`src/rtl/serial_adder_fsm.sv`:
```
// Bit-serial adder: one full_adder_hf cell, carry recirculated through a flip-flop.
// Optional two's-complement overflow output enabled by defining SERIAL_ADDER_OVF_EN.

module full_adder_hf (
    output logic sum,
    output logic carry,
    input  logic a,
    input  logic b,
    input  logic cin
);

    assign sum   = a ^ b ^ cin;
    assign carry = (a & b) | (cin & (a ^ b));

endmodule

// state | meaning
// IDLE  | waiting for start; sum/cout hold the last result
// SHIFT | one operand bit pair added per clock, LSB first
// DONE  | one-cycle done strobe, returns to IDLE unconditionally
module serial_adder_fsm #(
    parameter int WIDTH = 8
) (
    input  logic             clk,
    input  logic             rst_n,
    input  logic             start,
    input  logic [WIDTH-1:0] a,
    input  logic [WIDTH-1:0] b,
    input  logic             cin,
    output logic             busy,
    output logic             done,
    output logic [WIDTH-1:0] sum,
    output logic             cout
`ifdef SERIAL_ADDER_OVF_EN
    ,
    output logic             ovf
`endif
);

    localparam int CW = $clog2(WIDTH) + 1;
    localparam logic [CW-1:0] LAST = CW'(WIDTH - 1);

    typedef enum logic [1:0] {
        IDLE  = 2'd0,
        SHIFT = 2'd1,
        DONE  = 2'd2
    } state_t;

    state_t           state;
    state_t           state_nxt;
    logic [WIDTH-1:0] sa;
    logic [WIDTH-1:0] sb;
    logic [WIDTH-1:0] sum_q;
    logic [WIDTH-1:0] sum_shift;
    logic [CW-1:0]    cnt;
    logic             carry_q;
    logic             cout_q;
    logic             cell_sum;
    logic             cell_carry;
    logic             last_bit;

    full_adder_hf u_fa (
        .sum   (cell_sum),
        .carry (cell_carry),
        .a     (sa[0]),
        .b     (sb[0]),
        .cin   (carry_q)
    );

    // Result bits enter at the MSB so that after WIDTH shifts bit 0 lands at sum[0].
    generate
        if (WIDTH == 1) begin : g_sum_w1
            assign sum_shift = cell_sum;
        end else begin : g_sum_wn
            assign sum_shift = {cell_sum, sum_q[WIDTH-1:1]};
        end
    endgenerate

    assign last_bit = (cnt == LAST);

    always_ff @(posedge clk or negedge rst_n) begin
        if (!rst_n) begin
            state <= IDLE;
        end else begin
            state <= state_nxt;
        end
    end

    always_comb begin
        state_nxt = state;
        case (state)
            IDLE:    if (start) state_nxt = SHIFT;
            SHIFT:   if (last_bit) state_nxt = DONE;
            DONE:    state_nxt = IDLE;
            default: state_nxt = IDLE;
        endcase
    end

    always_ff @(posedge clk or negedge rst_n) begin
        if (!rst_n) begin
            sa      <= '0;
            sb      <= '0;
            sum_q   <= '0;
            cnt     <= '0;
            carry_q <= 1'b0;
            cout_q  <= 1'b0;
        end else begin
            case (state)
                IDLE: begin
                    if (start) begin
                        sa      <= a;
                        sb      <= b;
                        carry_q <= cin;
                        sum_q   <= '0;
                        cout_q  <= 1'b0;
                        cnt     <= '0;
                    end
                end
                SHIFT: begin
                    sa      <= sa >> 1;
                    sb      <= sb >> 1;
                    sum_q   <= sum_shift;
                    carry_q <= cell_carry;
                    cnt     <= cnt + CW'(1);
                    if (last_bit) begin
                        cout_q <= cell_carry;
                    end
                end
                default: begin
                end
            endcase
        end
    end

`ifdef SERIAL_ADDER_OVF_EN
    logic ovf_q;

    // Carry into the MSB is carry_q on the final edge; carry out is cell_carry.
    always_ff @(posedge clk or negedge rst_n) begin
        if (!rst_n) begin
            ovf_q <= 1'b0;
        end else if (state == IDLE && start) begin
            ovf_q <= 1'b0;
        end else if (state == SHIFT && last_bit) begin
            ovf_q <= cell_carry ^ carry_q;
        end
    end

    assign ovf = ovf_q;
`endif

    assign busy = (state == SHIFT) || (state == DONE);
    assign done = (state == DONE);
    assign sum  = sum_q;
    assign cout = cout_q;

endmodule

```
`config.mk`:
```
export PLATFORM = asap7
export DESIGN_NAME = serial_adder_fsm
export DESIGN_NICKNAME = d
export VERILOG_FILES = /design/src/rtl/serial_adder_fsm.sv
export SDC_FILE = /design/constraint.sdc
export NUM_CORES = 1
export LEC_CHECK = 0
export BUFFER_PORTS_ARGS = -buffer_cell BUFx2_ASAP7_75t_R
export CELL_PAD_IN_SITES_DETAIL_PLACEMENT = 1
export CELL_PAD_IN_SITES_GLOBAL_PLACEMENT = 2
export CORE_MARGIN = 2
export CORE_UTILIZATION = 40
export CORNER = BC
export CTS_CLUSTER_SIZE = 25
export DETAILED_ROUTE_END_ITERATION = 12
export PLACE_DENSITY = 0.91
export RECOVER_POWER = 25
export SLEW_MARGIN = 25
export SYNTH_ARGS = -nofsm -noshare
export SYNTH_HDL_FRONTEND = slang
export SYNTH_HIERARCHICAL = 1
export SYNTH_MINIMUM_KEEP_SIZE = 0
export SYNTH_SLANG_ARGS = --single-unit
```
`constraint.sdc`:
```
# times in ps, capacitances in fF
create_clock -name clk -period 260 [get_ports clk]
set_clock_uncertainty 5 [all_clocks]
set_input_delay 39 -clock clk [delete_from_list [all_inputs] [get_ports clk]]
set_output_delay 39 -clock clk [all_outputs]
set_load 5 [all_outputs]
```
======== After elaboration in Yosys (flattened, before gate mapping) ========
Cells that the tools add are included.
storage, ports and cells
  flip-flop bits (word level) ............. 32
  input bits .............................. 20
  output and inout bits ................... 11
  logic and storage cells ................. 40
cells by class
  add/subtract/negate cells ............... 1
  eq/ne operators ......................... 5
  mux-type cells .......................... 16
  bitwise logic cells ..................... 5
  reductions and logical operators ........ 6
operators with widths
  kind                                                  number
  case mux 8 bit (2 select lines)                       3
  2-to-1 mux 8 bit                                      3
  case mux 4 bit (2 select lines)                       1
  adder 4 x 1 -> 4 bit (second input constant)          1
  equality test 4 x 3 -> 1 bit (second input constant)  1
  2-to-1 mux 2 bit                                      2
  2-to-1 mux 4 bit                                      1
  inequality test 2 bit (second input constant)         2
  case mux 1 bit (2 select lines)                       2
  case mux 2 bit (2 select lines)                       1
  AND reduction 2 bit                                   2
  2-to-1 mux 1 bit                                      3
  AND reduction 3 bit                                   1
  bitwise AND 1 bit                                     2
  equality test 2 x 1 -> 1 bit (second input constant)  1
  equality test 2 bit (second input constant)           1
  zero test 2 bit                                       1
  nonzero test 2 bit                                    1
  bitwise XOR 1 bit                                     2
  logical OR 1 bit                                      1
  OR 1 bit                                              1

======== Depth between registers and ports, before layout ========
  depth after elaboration ................. 5
  depth in mapped cells ................... 6
  mapped depth without buffers ............ 6

======== Modules after synthesis ========
Netlist, hierarchy kept.
by module, submodules not included
  module            times used  cells each  area an instance (um2)  sequential area each (um2)
  serial_adder_fsm  1           160         23.897                  12.131
  full_adder_hf     1           3           0.350                   0.000

======== Worst setup path before layout ========
Ideal clock, no wire load.
  kind .................................... flip-flop to output port
  start ................................... reg state[0]
  end ..................................... out busy
  data arrival time ....................... 126.5 ps
  required time ........................... 216.0 ps
  setup slack ............................. 89.5 ps
  cell stages (with the launch flop) ...... 5
  cell sequence ........................... DFFASRHQNx1 -> INVx2 -> AND2x2 -> BUFx3 -> OR2x2
between the ends
  longest elaborated chain between the ends .. 2
  elaborated cells between the ends (all ways) .. 3
  those cells by class .................... eq/ne (2); reduce/logical (1)
RTL lines
  item                                                                        line  RTL
  start: declaration                                                          49    state_t state;
  start signal: assignment                                                    85    state <= state_nxt;
  equality test 2 x 1 -> 1 bit / equality test 2 bit (equally long branches)  152   assign busy = (state == SHIFT) || (state == DONE);
  logical OR 1 bit *                                                          152
  end: declaration                                                            30    output logic busy,
Every way passes the cells marked *; elsewhere a longest branch is shown, timed or not.

======== Final worst setup path ========
  start ................................... reg state[1]
  end ..................................... out busy
Same word-level chain as after synthesis.

==> results.toml <==
[timing]
fin_crit_ps = 236
tns_ps = 0
clock.fmax_ghz = 4.23
finalSetupViolations = 0
slew_viol_final = 0
hold_violations = 0
tightest_slew_ps = 105
rsz0062_at_grt = "false"
fin_ws_ps = 23.6
finalCritPeriodShare_pct = 90.9
timing.slew.headroom_pct = 67.2

[floorplan]
die_area_um2 = 139
die_h_um = 11.8
die_w_um = 11.8
ioPinCount = 31
start_util_pct = 41.5
core_um2 = 58.4
rows = 28

[power]
clock_power_share_pct = 12.4
p_leak_nw = 12.1
seqPwrFrac_pct = 35.7
p_int_mw = 0.620
power_switching_mw = 0.412
p_per_area_nw_per_um2 = 35300
ir_drop_v = 0.00483
combPwrFrac_pct = 52.0
switching_share_pct = 39.9

[clocking]
htreeDepth = 2
cts_tree = "built"
cts_setup_buffers = 0
cts-root-buf = "BUFx2"
cts_sinks = 32
hold_buffers = 0
cts_buffers = 5
cts.path.max_buffers = 2
path_clk_slew_ps = 24
clock_latency_ps = 38
ctsResizeCount = 0

[critical_path]
cp_slowest_cell = "DFFASRHQNx1"
reg2reg_setup_slack_ps = 63
critPathLaunchType = "register"
arrival_ps = 192
cp_cell_sequence = "AND2x2 -> OR2x2 -> BUFx2"
worstPathMaxFanout = 16
path_class = "register to output port"
cpPeakStageDelay_ps = 71
endpoint_kind = "output port"
crit_required_ps = 216

[synthesis]
ys_seq_area_share_pct = 50.0
synthAdderAreaFrac_pct = 0.842
netlist_top_cells_area = "DFFASRHQNx1, AOI21x1, OA211x2, INVx1, OR3x1"
async_reset_ff_share_pct = 100
synthXorXnorAreaFrac_pct = 0.661
yosys.cell_types.count = 28
syn_inst = 163
synth-simple-area-share_pct = 9.32
ys_warn_count = 33
synthFlopType = "DFFASRHQNx1"
synth.avg_cell_area_um2 = 0.149
synth_common_cells = "DFFASRHQNx1, INVx1, AOI21x1, OA211x2, OR3x1"
syn_area_um2 = 24.2
ys_ff_latch = 32
synth.largest_area_cell = "DFFASRHQNx1"
synth_compound_area_share_pct = 27.1
synth_comb_area_leader = "compound AO/OA/AOI/OAI gates"
yosysTopAreaCellShare_pct = 50.0

[cells_and_area]
fin_nets = 244
drive_above_1_share_pct = 31.3
num_antenna_cells = 0
syn_to_final_growth_pct = 20.6
fin_util_pct = 50.1

[outcome]
status = "finished, final reports clean"

[grt]
grt_pass1_vias = 1647
grt_pass1_wl_um = 779
gr-total-overflow = 0
grt_max_degree = 33
gr-usage-all-layers_pct = 4.39

[routing]
wl_per_cell_um = 1.73
drc = 0
routed_wl_um = 484
vias_per_cell = 6.06
ant_nets = 0
vias = 1696
first_iter_violations = 50
dr.pass1.iters = 3

[placed_design]
gp_congestion = 0.522
hpwl_um = 346
place.port_buffers = 30
dp_slack_ps = 66.3

[hold_path]
hold_path_class = "input port to async pin"

[run]
cap_violations = 0
==> worst paths after layout <==
check	from	to	cells past startpoint
worst max-delay path	state[1]	busy	3
worst min-delay path	rst_n	sa[6]	1
worst max register to register	state[1]	sa[2]	4
worst min register to register	sb[3]	sb[3]	1
max in group asynchronous	rst_n	state[1]	1
min in group clk	b[7]	sb[7]	3
==> per-layer routing <==
metal	global-route usage, %	vias up	wire, µm
M1	-	640	-
M2	9.41	952	191
M3	8.09	80	223
M4	2.37	24	42
M5	1.75	0	27
M6	0	0	0
M7	0	-	0
==> cells in the final DEF (no fill, tap or decap), drive strengths merged <==
cell	n
OAI22	2
NAND2	3
AND3	1
OA211	14
AO21	6
OR2	2
OAI21	1
XNOR2	1
TIEHI	32
BUF	39
AO22	6
OR3	14
INV	37
AND2	3
NOR3	1
DFFASRHQN	32
OA21	5
AOI21	14
AO32	9
NOR2	1
FA	1
==> cells by family after synthesis <==
group                      count (synthesis)
AOI/OAI and AO/OA                         57
other                                      1
xor gates and xnor gates                   1
and+or+nand+nor                           25
adders and majority gates                  1
buffers and inverters                     46
DFF                                       32
==> through the flow <==
step	hold slack (ps)	power, mW	instance area (µm²)	std cells
finish	8.25	1.03	29.2	280
global route	10.3	1.07	29.2	280
CTS	11.6	1.04	29.2	280
detailed placement	34.2	0.913	28.5	272
global placement	33.9	0.906	28.5	272
floorplan	17.1	0.859	25.6	194
==> area by class of cell <==
| cell class | instances | area (µm²) |
|---|---|---|
| Clock buffer | 7 | 0.714 |
| Clock inverter | 1 | 0.0729 |
| Fill cell | 429 | 29.1 |
| Inverter | 36 | 1.75 |
| Multi-Input combinational cell | 84 | 9.19 |
| Sequential cell | 32 | 12.1 |
| Tap cell | 56 | 1.63 |
| Tie cell | 32 | 1.40 |
| Timing Repair Buffer | 32 | 2.36 |
==> worst max-delay path, delay by kind of cell, from the launching register on <==
family,cells,cell delay [ps]
AND/OR/NAND/NOR,2,62
flip-flops,1,71
buffers and inverters,1,19
==> power groups by stage <==
stage                     Sequential, mW  Clock (mW)  Combinational [mW]
after floorplan                    0.362           0               0.497
after global placement             0.372           0               0.534
after detailed placement           0.374           0               0.538
after CTS                          0.369       0.128               0.540
after global routing               0.374       0.134               0.564
final                              0.368       0.128               0.537
==> sequential cells by signal, summed over array words and instances, names as in the netlist <==
signal and cells:
sa 8, sb 8, sum 8, cnt 4
state 2, carry_q 1, cout 1
Power figures use the tool's default switching activity.
